<file path="src/rtl/wb_sram_bank_loader.sv">
// Wishbone program loader and fetch mux for NBANKS OpenRAM 1rw1r macros; CTRL gates core reset and write-protect.
// Optional feature macro: WB_READBACK_EN (port-0 SRAM reads over Wishbone).

module wb_sram_bank_loader #(
    parameter int          NBANKS    = 2,
    parameter int          ADDR_W    = 9,
    parameter logic [31:0] BASE_ADDR = 32'h3000_0000,
    localparam int         BANK_W    = $clog2(NBANKS + 1)
) (
    input  logic                     wb_clk_i,
    input  logic                     wb_rst_ni,
    input  logic                     wbs_cyc_i,
    input  logic                     wbs_stb_i,
    input  logic                     wbs_we_i,
    input  logic [3:0]               wbs_sel_i,
    input  logic [31:0]              wbs_adr_i,
    input  logic [31:0]              wbs_dat_i,
    output logic                     wbs_ack_o,
    output logic [31:0]              wbs_dat_o,
    input  logic                     core_csb_i,
    input  logic [BANK_W+ADDR_W-1:0] core_addr_i,
    output logic [31:0]              core_dat_o,
    output logic                     core_rst_no,
    output logic [NBANKS-1:0]        ram_csb0_o,
    output logic                     ram_web0_o,
    output logic [3:0]               ram_wmask0_o,
    output logic [ADDR_W-1:0]        ram_addr0_o,
    output logic [31:0]              ram_din0_o,
    input  logic [NBANKS*32-1:0]     ram_dout0_i,
    output logic [NBANKS-1:0]        ram_csb1_o,
    output logic [ADDR_W-1:0]        ram_addr1_o,
    input  logic [NBANKS*32-1:0]     ram_dout1_i
);

    typedef enum logic [1:0] {S_IDLE, S_ACCESS, S_WAIT, S_ACK} state_t;

    typedef struct packed {
        logic              we;
        logic [3:0]        sel;
        logic [BANK_W-1:0] bank;
        logic [ADDR_W-1:0] word;
        logic [31:0]       dat;
    } req_t;

    state_t              state_q, state_d;
    req_t                req_q;
    logic                wp_q, run_q, wp_d, run_d;
    logic [NBANKS-1:0]   csb0_d;
    logic                web0_d, ack_d;
    logic [3:0]          wmask0_d;
    logic [31:0]         rdata_d;
    logic [BANK_W-1:0]   in_bank, core_bank, fbank_q;
    logic                hit, accept, req_ram, req_ctrl;
    logic [NBANKS-1:0][31:0] dout1_v;
`ifdef WB_READBACK_EN
    logic [NBANKS-1:0][31:0] dout0_v;
    assign dout0_v = ram_dout0_i;
`endif
    assign dout1_v = ram_dout1_i;

    assign in_bank  = wbs_adr_i[ADDR_W+2 +: BANK_W];
    assign hit      = wbs_adr_i[31:24] == BASE_ADDR[31:24];
    assign accept   = (state_q == S_IDLE) && wbs_cyc_i && wbs_stb_i && hit && !wbs_ack_o;
    assign req_ram  = req_q.bank < BANK_W'(NBANKS);
    assign req_ctrl = req_q.bank == BANK_W'(NBANKS);

    always_ff @(posedge wb_clk_i or negedge wb_rst_ni) begin
        if (!wb_rst_ni) state_q <= S_IDLE;
        else            state_q <= state_d;
    end

    always_comb begin
        state_d = state_q;
        case (state_q)
            S_IDLE:   if (accept) state_d = S_ACCESS;
`ifdef WB_READBACK_EN
            S_ACCESS: state_d = (req_ram && !req_q.we) ? S_WAIT : S_ACK;
`else
            S_ACCESS: state_d = S_ACK;
`endif
            S_WAIT:   state_d = S_ACK;
            S_ACK:    state_d = S_IDLE;
            default:  state_d = S_IDLE;
        endcase
    end

    // Port-0 strobes are decoded from the live bus in the accept cycle so the
    // registered pulse lands exactly in the ACCESS cycle.
    always_comb begin
        csb0_d   = '1;
        web0_d   = 1'b1;
        wmask0_d = '0;
        ack_d    = (state_d == S_ACK);
        rdata_d  = wbs_dat_o;
        wp_d     = wp_q;
        run_d    = run_q;
        if (accept) begin
            for (int b = 0; b < NBANKS; b++) begin
                if (in_bank == BANK_W'(b)) begin
                    if (wbs_we_i && !wp_q) begin
                        csb0_d[b] = 1'b0;
                        web0_d    = 1'b0;
                        wmask0_d  = wbs_sel_i;
                    end
`ifdef WB_READBACK_EN
                    else if (!wbs_we_i) csb0_d[b] = 1'b0;
`endif
                end
            end
        end
        case (state_q)
            S_ACCESS: begin
                rdata_d = '0;
                if (req_ctrl) begin
                    if (req_q.we && req_q.sel[0]) {run_d, wp_d} = req_q.dat[1:0];
                    else if (!req_q.we)           rdata_d = {30'b0, run_q, wp_q};
                end
            end
`ifdef WB_READBACK_EN
            S_WAIT: begin
                for (int b = 0; b < NBANKS; b++)
                    if (req_q.bank == BANK_W'(b)) rdata_d = dout0_v[b];
            end
`endif
            default: ;
        endcase
    end

    always_ff @(posedge wb_clk_i or negedge wb_rst_ni) begin
        if (!wb_rst_ni) begin
            wbs_ack_o    <= 1'b0;
            wbs_dat_o    <= '0;
            ram_csb0_o   <= '1;
            ram_web0_o   <= 1'b1;
            ram_wmask0_o <= '0;
            wp_q         <= 1'b0;
            run_q        <= 1'b0;
            req_q        <= '0;
        end else begin
            wbs_ack_o    <= ack_d;
            wbs_dat_o    <= rdata_d;
            ram_csb0_o   <= csb0_d;
            ram_web0_o   <= web0_d;
            ram_wmask0_o <= wmask0_d;
            wp_q         <= wp_d;
            run_q        <= run_d;
            if (accept)
                req_q <= '{we: wbs_we_i, sel: wbs_sel_i, bank: in_bank,
                           word: wbs_adr_i[ADDR_W+1:2], dat: wbs_dat_i};
        end
    end

    assign ram_addr0_o = req_q.word;
    assign ram_din0_o  = req_q.dat;
    assign core_rst_no = run_q;

    // Fetch port: the macro answers one cycle after select, so the bank is
    // remembered to steer the returning data.
    assign core_bank   = core_addr_i[ADDR_W +: BANK_W];
    assign ram_addr1_o = core_addr_i[ADDR_W-1:0];

    for (genvar b = 0; b < NBANKS; b++) begin : g_csb1
        assign ram_csb1_o[b] = core_csb_i | (core_bank != BANK_W'(b)) | ~run_q;
    end

    always_ff @(posedge wb_clk_i or negedge wb_rst_ni) begin
        if (!wb_rst_ni)       fbank_q <= BANK_W'(NBANKS);
        else if (!core_csb_i) fbank_q <= core_bank;
    end

    always_comb begin
        core_dat_o = '0;
        for (int b = 0; b < NBANKS; b++)
            if (fbank_q == BANK_W'(b)) core_dat_o = dout1_v[b];
    end

    logic unused_ok;
    assign unused_ok = ^{wbs_adr_i, req_q.sel[3:1], ram_dout0_i};

endmodule

</file>
<file path="config.mk">
export PLATFORM = ihp-sg13g2
export DESIGN_NAME = wb_sram_bank_loader
export DESIGN_NICKNAME = d
export VERILOG_FILES = /design/src/rtl/wb_sram_bank_loader.sv
export SDC_FILE = /design/constraint.sdc
export NUM_CORES = 1
export LEC_CHECK = 0
export BUFFER_PORTS_ARGS = -buffer_cell sg13g2_buf_2
export CAP_MARGIN = 15
export CORE_MARGIN = 25
export CORE_UTILIZATION = 39
export DETAILED_ROUTE_END_ITERATION = 12
export PLACE_DENSITY = 0.91
export SETUP_SLACK_MARGIN = 0.5
export SLEW_MARGIN = 5
export SYNTH_ARGS = -nofsm -noshare
export SYNTH_HDL_FRONTEND = slang
export SYNTH_SLANG_ARGS = --single-unit
</file>
<file path="constraint.sdc">
create_clock -name wb_clk_i -period 1.6 [get_ports wb_clk_i]
set_clock_uncertainty 0.05 [all_clocks]
set_input_delay 0.24 -clock wb_clk_i [delete_from_list [all_inputs] [get_ports wb_clk_i]]
set_output_delay 0.24 -clock wb_clk_i [all_outputs]
set_load 0.005 [all_outputs]
</file>
# --- Word-level counts from Yosys, hierarchy flattened ---
# Cells that the tools add are included.
op_classes:
  n_bitwise: 5
  n_eq_ne: 9
  reduce_logical: 14
  mux: 19
ops:
  columns: ["op", "count"]
  rows:
  - ["32-bit 2-to-1 mux", 2]
  - ["4-bit 2-to-1 mux", 5]
  - ["2-bit 2-to-1 mux", 5]
  - ["2-bit equality test (second input constant)", 4]
  - ["8-bit by 6-bit equality test with 1-bit output (second input constant)", 1]
  - ["2-bit by 1-bit equality test with 1-bit output (second input constant)", 3]
  - ["1-bit logical AND", 6]
  - ["2-bit zero test", 3]
  - ["1-bit 2-to-1 mux", 6]
  - ["2-bit case mux with 3 select lines", 1]
  - ["1-bit OR", 4]
  - ["3-bit AND reduction", 1]
  - ["1-bit zero test", 2]
  - ["2-bit by 1-bit != test with 1-bit output (second input constant)", 1]
  - ["2-bit nonzero test", 1]
  - ["2-bit OR reduction", 1]
  - ["1-bit inverter", 1]
totals:
  wordCells: 61
  input_bits: 213
  ff_bits: 91
  output_inout_bits: 125

# --- Depth between registers and ports, before layout ---
# Gate-level depths: netlist of the first run.
depth:
  depth_word: 8
  ltp_mapped: 6
  mapped_depth_nobuf: 4

# --- Worst setup path after synthesis of the first run ---
# Ideal clock, no wire load.
synth_timing:
  kind: "in2reg"
  from: "in wbs_adr_i[30]"
  to: "reg req_q[47] (netlist name)"
  required_ns: 1.428
  path_slack_ns: 0.438
  path_buffers: 2
  setup_ns: 0.122
  cell_stages: 6
  arrival_time_ns: 0.990
  path_cell_list: "nor4_2 > nand4_1 > nor2_1 > buf_8 > buf_8 > mux2_1"
synth_via:
  elab_chain_cells: 3
synth_rtl:
  columns: ["element", "line", "rtl"]
  rows:
  - ["from (decl)", "16", "input logic [31:0] wbs_adr_i,"]
  - ["8-bit by 6-bit equality test with 1-bit output", "62", "assign hit = wbs_adr_i[31:24] == BASE_ADDR[31:24];"]
  - ["1-bit logical AND (2 in series)", "63", "assign accept = (state_q == S_IDLE) && wbs_cyc_i && wbs_stb_i && hit && !wbs_ack_o;"]
  - ["to (signal assigned)", "148", "req_q <= '{we: wbs_we_i, sel: wbs_sel_i, bank: in_bank,"]
  - ["to (decl)", "46", "req_t req_q;"]
# No other way between the ends.
# A chain may end at the register's enable or synchronous reset.

# --- Final worst setup path of the first run ---
layout_timing:
  from: "reg fbank_q[0]"
  to: "out core_dat_o[4]"
layout_via:
  elab_chain_cells: 3
  elab_cells_between_ends: 4
  classes_between: "eq/ne (1); mux (2); reduce/logical (1)"
layout_rtl:
  columns: ["element", "line", "rtl"]
  rows:
  - ["from (decl)", "52", "logic [BANK_W-1:0] in_bank, core_bank, fbank_q;"]
  - ["from (signal assigned)", "167", "if (!wb_rst_ni) fbank_q <= BANK_W'(NBANKS);"]
  - ["from (signal assigned)", "168", "else if (!core_csb_i) fbank_q <= core_bank;"]
  - ["2-bit zero test", "174", "if (fbank_q == BANK_W'(b)) core_dat_o = dout1_v[b];"]
  - ["32-bit 2-to-1 mux", "174", null]
  - ["32-bit 2-to-1 mux *", "174", null]
  - ["to (decl)", "22", "output logic [31:0] core_dat_o,"]
# Mark *: on every way between the ends. The rest lies on a longest branch, timed or not.

==> impl_metrics.ini, run 1 <==
[min_path]
hold_path.class = in2reg

[routing]
drtIter0Drc = 171
dr.pass1.iters = 4
drc = 0
ant_nets = 0
via_per_inst = 5.09
wl_mm = 18.4
vias = 2697
wl_per_cell_um = 34.8

[finish]
stdcell_area_um2 = 8540
finalNetCount = 741
drive_above_1_share_pct = 50.4
syn_to_final_growth_pct = 48.0
finalNonFillerCells = 530
fillCellCount = 678
post-route-util_pct = 60.3
antennaDiodeCount = 0

[cts]
cts-root-buf = buf_4
clk_latency_ns = 0.32
cts_made_buffers = 17
clkSinkCount = 60
clk_path_buf_depth = 2
htreeDepth = 4
path_clk_slew_ns = 0.03
cts_tree = built

[timing]
drv_fanout = 1
min_period_ns = 1.34
fin_ws_ns = 0.261
worst-slew-pin-transition_ns = 0.234
rsz0062_at_grt = true
timing.fmax_mhz = 747
setup_viol = 0
timing.hold.ws_ns = 0.0203
drv_slew = 0
hold_viol_final = 0
finalSetupTns_ns = 0
relSlewSlack_pct = 90.7
fin_crit_sh_pct = 83.7

[worst_setup_path]
cp_cell_sequence = buf_1 -> buf_1 -> mux2_1 -> and2_1 -> buf_2
critPathTopFamily = buffers and inverters
cp_max_fo = 5
critPathKind = reg2out
required_ns = 1.31
slowest_stage = dfrbpq_2
path_buf_inv = 3
worst_setup_path_start_kind = flip-flop
slowest_delay_ns = 0.22
critPathCaptureType = output pin
crit_top_cell = buf_1
crit_arrival_ns = 1.05

[floorplan]
ios = 338
coreArea_um2 = 14200
fp.dieW_um = 172
row_count = 31
fp.dieH_um = 172
start_util_pct = 40.7
n_tap_cell = 0
die_area_um2 = 29500

[placement]
hpwl_mm = 14.5
port_buffers = 212
pre_cts_ws_ns = 0.141
placed_cell_area_um2 = 7370
place_congestion = 0.654
dp.cells = 476

[synthesis]
synth.mux.area_fraction_pct = 25.1
synth_cells = 301
avgSynthCellArea_um2 = 19.2
syn_area_um2 = 5770
yosysSeqAreaShare_pct = 50.9
yosys.area_share.xor_xnor_pct = 0.251
synth_cell_type_count = 20
synth.area.top_cells = dfrbpq_1 (51%), mux2_1 (25%), buf_1 (11%)
synth_comb_area_leader = multiplexers
synth_largest_area_cell = dfrbpq_1
synth_top_area_share_pct = 50.9
yosysWarnings = 1
synth_compound_area_share_pct = 0.597
yosys.area_share.simple_pct = 9.30
yosys_register_bits = 60

[global_routing]
antenna_found_initial = 0
grt_pass1_vias = 2794
grt_pass1_wl_mm = 23.6
grt_max_degree = 17
grt-ovfl-total = 0
track_usage_pct = 7.64

[flow_run]
drv_cap = 0

[power]
power.leakage_nw = 438
ir_drop_uv = 3880
total_power_mw = 3.85
cellPowerDensity_nw_per_um2 = 451

[run_status]
run_status = complete, but fails checks
violations = max-fanout violations
[Yosys cell counts]
| library cell | number |
|---|---|
| dfrbpq_1 | 60 |
| nor4_2 | 2 |
| or2_1 | 1 |
| a21o_1 | 2 |
| nor2b_1 | 1 |
| inv_1 | 6 |
| nand2_1 | 3 |
| nand4_1 | 1 |
| mux2_1 | 80 |
| buf_1 | 88 |
| nor4_1 | 2 |
| and2_1 | 37 |
| tielo | 1 |
| o21ai_1 | 1 |
| nand2b_1 | 4 |
| nand3_1 | 1 |
| xor2_1 | 1 |
| nor2_1 | 3 |
| nor3_1 | 2 |
| buf_8 | 5 |
[registers in the layout (all words and copies together) (netlist names), 2 cells and up]
register and flops:
fbank_q 2, ram_addr0_o 9, ram_csb0_o 2, ram_din0_o 32, ram_wmask0_o 4, req_q 4
state_q 2, wbs_dat_o 2
[layout make-up]
cell class	count	area [um2]	area share (%)
clock buffer	17	392	4.59
clock inverter	4	21.8	0.255
inverter	6	38.1	0.446
multi-input combinational	141	2060	24.1
sequential	60	2950	34.5
tie	30	218	2.55
timing repair buffer	272	2870	33.6
[placed cells by master (no fill, tap or decap)]
master         synthesis  routed
nand2b_1               4       4
buf_8                  5      28
nor2_1                 3       2
nor4_1                 2       2
inv_4                  0       1
dfrbpq_2               0       5
mux2_1                80      80
buf_2                  0     217
or2_1                  1       1
o21ai_1                1       1
xor2_1                 1       1
buf_1                 88      31
nor2_2                 0       1
a21o_1                 2       2
nor3_2                 0       2
nand2_1                3       3
dlygate4sd3_1          0       2
nor2b_1                1       1
nand3_1                1       1
tielo                  1      30
buf_16                 0       7
inv_1                  6       9
nor4_2                 2       2
buf_4                  0       4
dfrbpq_1              60      55
nand4_1                1       1
and2_1                37      37
[final timing paths]
kind / start / depth (start not counted) / slack [ns] / end
max: fbank_q[0] / 5 / 0.26 / core_dat_o[4]
min: wbs_sel_i[3] / 2 / 0.02 / ram_wmask0_o[3]
max reg2reg: state_q[1] / 8 / 0.31 / ram_din0_o[0]
min reg2reg: wbs_dat_o[1] / 1 / 0.26 / wbs_dat_o[1]
max in group asynchronous: wb_rst_ni / 3 / 0.89 / ram_din0_o[25]
min in group asynchronous: wb_rst_ni / 1 / 0.09 / wbs_dat_o[1]
[per-layer routing]
metal | track usage (%) | vias to the layer above | part of all wire, % | wire [um]
Metal1 | - | 1403 | - | -
Metal2 | 18.4 | 1258 | 52 | 9660
Metal3 | 12.7 | 36 | 47 | 8610
Metal4 | 0.0619 | 0 | 0.93 | 171
Metal5 | 0 | - | 0 | 0
[cells by family after synthesis]
family	count (synthesis)
buffers and inverters	99
multiplexers	80
flip-flops	60
AND/OR/NAND/NOR	57
AO/OA/AOI/OAI	3
XOR/XNOR	1
other	1
[repair_timing]
item	4_1_cts	5_1_grt
gates cloned	0	0
setup buffers	19	12
endpoints found under the setup margin	87	89
hold endpoints to repair	1	1
gates resized for setup	38	15
pin swaps	10	5
hold buffers	1	1
[power breakdown]
| group | internal (mW) | total (mW) | switching [mW] |
|---|---|---|---|
| Sequential | 2.11 | 2.14 | 0.0272 |
| Combinational | 0.306 | 0.525 | 0.218 |
| Clock | 0.758 | 1.19 | 0.431 |
| Total | 3.18 | 3.85 | 0.676 |
(Power assumes the default switching activity.)
==> run 2, diff against run 1 <==
==> constraint.sdc (replaced) <==
create_clock -name wb_clk_i -period 1.3 [get_ports wb_clk_i]
set_clock_uncertainty 0.05 [all_clocks]
set_input_delay 0.195 -clock wb_clk_i [delete_from_list [all_inputs] [get_ports wb_clk_i]]
set_output_delay 0.195 -clock wb_clk_i [all_outputs]
set_load 0.005 [all_outputs]
==> impl_metrics.ini, run 2 (synthesized netlist as in run 1, its figures left out) <==
[run_status]
run_status = complete, but fails checks
violations = max-fanout violations, negative setup slack

[timing]
fin_ws_ns = -0.0688
rsz0062_at_grt = true
hold_viol_final = 0
min_period_ns = 1.37
worst-slew-pin-transition_ns = 0.240
drv_fanout = 1
relSlewSlack_pct = 90.4
fin_crit_sh_pct = 105
drv_slew = 0
timing.fmax_mhz = 731
setup_viol = 47
finalSetupTns_ns = -1.78

[cts]
cts_tree = built
clkSinkCount = 60
htreeDepth = 4
path_clk_slew_ns = 0.04
cts-root-buf = buf_4
clk_latency_ns = 0.33
clk_path_buf_depth = 2
cts_made_buffers = 17

[floorplan]
fp.dieH_um = 172
die_area_um2 = 29500
ios = 338
n_tap_cell = 0
row_count = 31
start_util_pct = 40.7
fp.dieW_um = 172
coreArea_um2 = 14200

[global_routing]
grt_pass1_wl_mm = 27.0
grt_max_degree = 17
track_usage_pct = 8.73
grt_pass1_vias = 3110
antenna_found_initial = 0
grt-ovfl-total = 0

[routing]
ant_nets = 0
vias = 3355
wl_metal3_mm = 9.82
via_per_inst = 5.49
dr.pass1.iters = 4
drtIter0Drc = 274
wl_mm = 23.4
metal2_length_mm = 12.0
metal4WireLength_mm = 1.63
routed.top_layer = Metal4
drc = 0
wl_per_cell_um = 38.3

[worst_setup_path]
required_ns = 1.46
critPathCaptureType = flip-flop
crit_arrival_ns = 1.53
r2r_start = state_q[0]
critPathKind = reg2reg
worst_setup_path_start_kind = flip-flop
cp_max_fo = 8
cp-startpoint = state_q[0]

[min_path]
hold_path.startpoint = wbs_dat_i[19]
hold_path.class = in2reg

[finish]
seqCellArea_um2 = 3000
antennaDiodeCount = 0
stdcell_area_um2 = 9650
fillCellCount = 547
multi_input_area_um2 = 2090
layout_common_cells = buf_2 (206), buf_1 (82), mux2_1 (80)
final_common_cell = buf_2
syn_to_final_growth_pct = 67.1
drive_above_1_share_pct = 49.4
largest_reg_flops = 32
finalNetCount = 812

[placement]
port_buffers = 212
placed_cell_area_um2 = 7450
place_congestion = 0.641
pre_cts_ws_ns = -0.0191
hpwl_mm = 14.9

[power]
cellPowerDensity_nw_per_um2 = 528
power.leakage_nw = 407
total_power_mw = 5.10
ir_drop_uv = 13200

[flow_run]
drv_cap = 0
## run 2: metrics by stage
step	utilization (%)	hold slack, ns	cells
after floorplan	-	0.198	330
after global placement	52.5	0.234	479
after detailed placement	52.5	0.257	480
after CTS	62.2	0.0000331	578
after global routing	68.1	0.00182	611
final	68.1	0.0230	611
## run 2: layout make-up
cell class / count / share of cell area [%]
multi-input combinational: 141 / 21.6
inverter: 6 / 0.414
clock inverter: 4 / 0.226
clock buffer: 27 / 4.81
tie: 30 / 2.26
sequential: 60 / 31.1
timing repair buffer: 343 / 39.6
## run 2: worst paths after layout
| kind | to | slack (ns) | cells after the start |
|---|---|---|---|
| setup / recovery | ram_addr0_o[4] | -0.07 | 7 |
| hold / removal | ram_din0_o[19] | 0.02 | 2 |
| setup reg to reg | ram_addr0_o[4] | -0.07 | 7 |
| hold reg to reg | ram_din0_o[14] | 0.28 | 1 |
| max in group asynchronous | ram_din0_o[3] | 0.75 | 3 |
| min in group asynchronous | ram_addr0_o[5] | 0.17 | 2 |
## run 2: repair_timing
action	CTS	global route
setup endpoints to repair	143	143
hold buffers	12	16
setup buffers	55	17
pin swaps	4	6
gates resized for setup	45	54
endpoints found under the hold margin	13	16
## run 2: metal layers
| layer | global-route usage [%] | up-vias |
|---|---|---|
| Metal5 | 0 | - |
| Metal4 | 0.340 | 0 |
| Metal3 | 12.9 | 196 |
| Metal2 | 22.8 | 1614 |
| Metal1 | - | 1545 |
## run 2: where the power goes
part / switching, mW / internal, mW / total (mW)
logic: 0.320 / 0.499 / 0.819
registers: 0.0438 / 2.60 / 2.65
clock network: 0.611 / 1.02 / 1.63
total: 0.975 / 4.12 / 5.10
## run 2: critical path: stages, from the launching register on
cell	delay, ns
dfrbpq_2	0.19
nor4_2	0.16
nand4_1	0.22
nor2_2	0.13
buf_2	0.12
buf_8	0.10
buf_16	0.08
mux2_1	0.17
==> run 3, diff against run 2 <==
==> constraint.sdc (replaced) <==
create_clock -name wb_clk_i -period 1.3 [get_ports wb_clk_i]
set_clock_uncertainty 0.05 [all_clocks]
set_input_delay 0.195 -clock wb_clk_i [delete_from_list [all_inputs] [get_ports wb_clk_i]]
set_output_delay 0.195 -clock wb_clk_i [all_outputs]
set_load 0.1 [all_outputs]
==> impl_metrics.ini, run 3 (synthesized netlist as in run 1, its figures left out) <==
[worst_setup_path]
slowest_delay_ns = 0.23
path_buf_inv = 4
crit_arrival_ns = 1.48
cp_cell_sequence = nor4_2 -> nand4_1 -> buf_2 -> nor2_2 -> buf_2 -> buf_8 -> buf_16 -> mux2_1
critPathTopFamily = buffers and inverters
required_ns = 1.45
crit_top_cell = buf_2
worst_setup_path_start_kind = flip-flop
critPathKind = reg2reg
slowest_stage = dfrbpq_2
cp_max_fo = 8
critPathCaptureType = flip-flop

[timing]
fin_ws_ns = -0.0338
min_period_ns = 1.33
drv_fanout = 1
drv_slew = 0
relSlewSlack_pct = 88.5
setup_viol = 38
fin_crit_sh_pct = 103
hold_viol_final = 0
timing.fmax_mhz = 750
worst-slew-pin-transition_ns = 0.288
rsz0062_at_grt = true
timing.hold.ws_ns = 0.0194

[run_status]
violations = max-fanout violations, negative setup slack
run_status = complete, but fails checks

[cts]
htreeDepth = 4
clk_path_buf_depth = 2
clkSinkCount = 60
clk_latency_ns = 0.33
cts_made_buffers = 17
cts_tree = built
path_clk_slew_ns = 0.03
cts-root-buf = buf_4

[placement]
hpwl_mm = 15.7
port_buffers = 212
pre_cts_ws_ns = -0.0271
place_congestion = 0.647

[routing]
metal4WireLength_mm = 2.32
metal2_length_mm = 14.7
routed.top_layer = Metal5
drc = 0
drtIter0Drc = 342
dr.pass1.iters = 4
wl_metal3_mm = 11.5
via_per_inst = 6.03
wl_per_cell_um = 48.2
ant_nets = 0
wl_mm = 28.7
vias = 3588

[finish]
antennaDiodeCount = 0
drive_above_1_share_pct = 61.5
layout_common_cells = buf_2 (137), mux2_1 (80), buf_1 (73)
finalNetCount = 806
final_common_cell = buf_2
largest_reg_flops = 32
syn_to_final_growth_pct = 110

[floorplan]
row_count = 31
n_tap_cell = 0
coreArea_um2 = 14200
start_util_pct = 40.7
fp.dieH_um = 172
fp.dieW_um = 172
die_area_um2 = 29500
ios = 338

[power]
switching_power_mw = 1.71
netSwitchingFraction_pct = 27.9
p_comb_share_pct = 31.2
p_int_mw = 4.43
cellPowerDensity_nw_per_um2 = 508
clkPwrFrac_pct = 25.2
ir_drop_uv = 5420
seqPwrFrac_pct = 43.6
power.leakage_nw = 351

[global_routing]
grt-ovfl-total = 0
grt_max_degree = 17
antenna_found_initial = 0
track_usage_pct = 11.3
grt_pass1_wl_mm = 33.9
grt_pass1_vias = 3364

[min_path]
hold_path.class = in2reg

[flow_run]
drv_cap = 0
-- run 3: metal layers --
metal / vias to the layer above / global-route usage, %
Metal5: - / 0
Metal4: 6 / 1.45
Metal3: 231 / 15.4
Metal2: 1826 / 30.4
Metal1: 1525 / -
-- run 3: cell type report --
type | count | area (um2)
Fill cell | 330 | 2080
Tie cell | 30 | 218
Timing Repair Buffer | 337 | 6230
Multi-Input combinational cell | 141 | 2150
Inverter | 6 | 54.4
Clock inverter | 4 | 21.8
Clock buffer | 17 | 392
Sequential cell | 60 | 3040
-- run 3: repair_timing --
item | in CTS | in global routing
hold buffers | 10 | 5
endpoints found under the setup margin | 143 | 143
hold endpoints to repair | 11 | 5
setup buffers | 44 | 36
gates resized for setup | 293 | 33
pin swaps | 5 | 7
-- run 3: worst paths after layout --
check,to,depth (start not counted),slack (ns),startpoint
setup / recovery,ram_din0_o[6],8,-0.03,state_q[1]
hold / removal,ram_din0_o[5],2,0.02,wbs_dat_i[5]
setup reg to reg,ram_din0_o[6],8,-0.03,state_q[1]
hold reg to reg,req_q[41],1,0.30,req_q[41]
max in group asynchronous,ram_din0_o[24],3,0.67,wb_rst_ni
min in group asynchronous,ram_din0_o[26],1,0.05,wb_rst_ni
-- run 3: per-stage QoR --
| step | util [%] | setup TNS (ns) | total power, mW | instance area, um2 | std cells |
|---|---|---|---|---|---|
| after floorplan | - | 0 | 3.66 | 6200 | 330 |
| after global placement | 55.2 | 0 | 3.92 | 7830 | 479 |
| after detailed placement | 55.2 | -0.125 | 3.95 | 7830 | 479 |
| after CTS | 80.7 | -0.367 | 5.81 | 11400 | 554 |
| after global routing | 85.4 | -3.65 | 6.29 | 12100 | 595 |
| final | 85.4 | -0.508 | 6.15 | 12100 | 595 |
-- run 3: worst reg2reg max path: stages, from the launching register on --
cell and delay [ns]:
dfrbpq_2 0.23, nor4_2 0.11, nand4_1 0.11, buf_2 0.12, nor2_2 0.09, buf_2 0.12, buf_8 0.10, buf_16 0.09
mux2_1 0.18
-- run 3: power groups by stage --
stage                     Clock [mW]  Combinational (mW)  Sequential, mW
after floorplan                    0               0.964            2.70
after CTS                       1.47                1.68            2.67
after detailed placement           0                1.30            2.65
after global placement             0                1.27            2.65
after global routing            1.65                1.97            2.68
final                           1.55                1.92            2.68
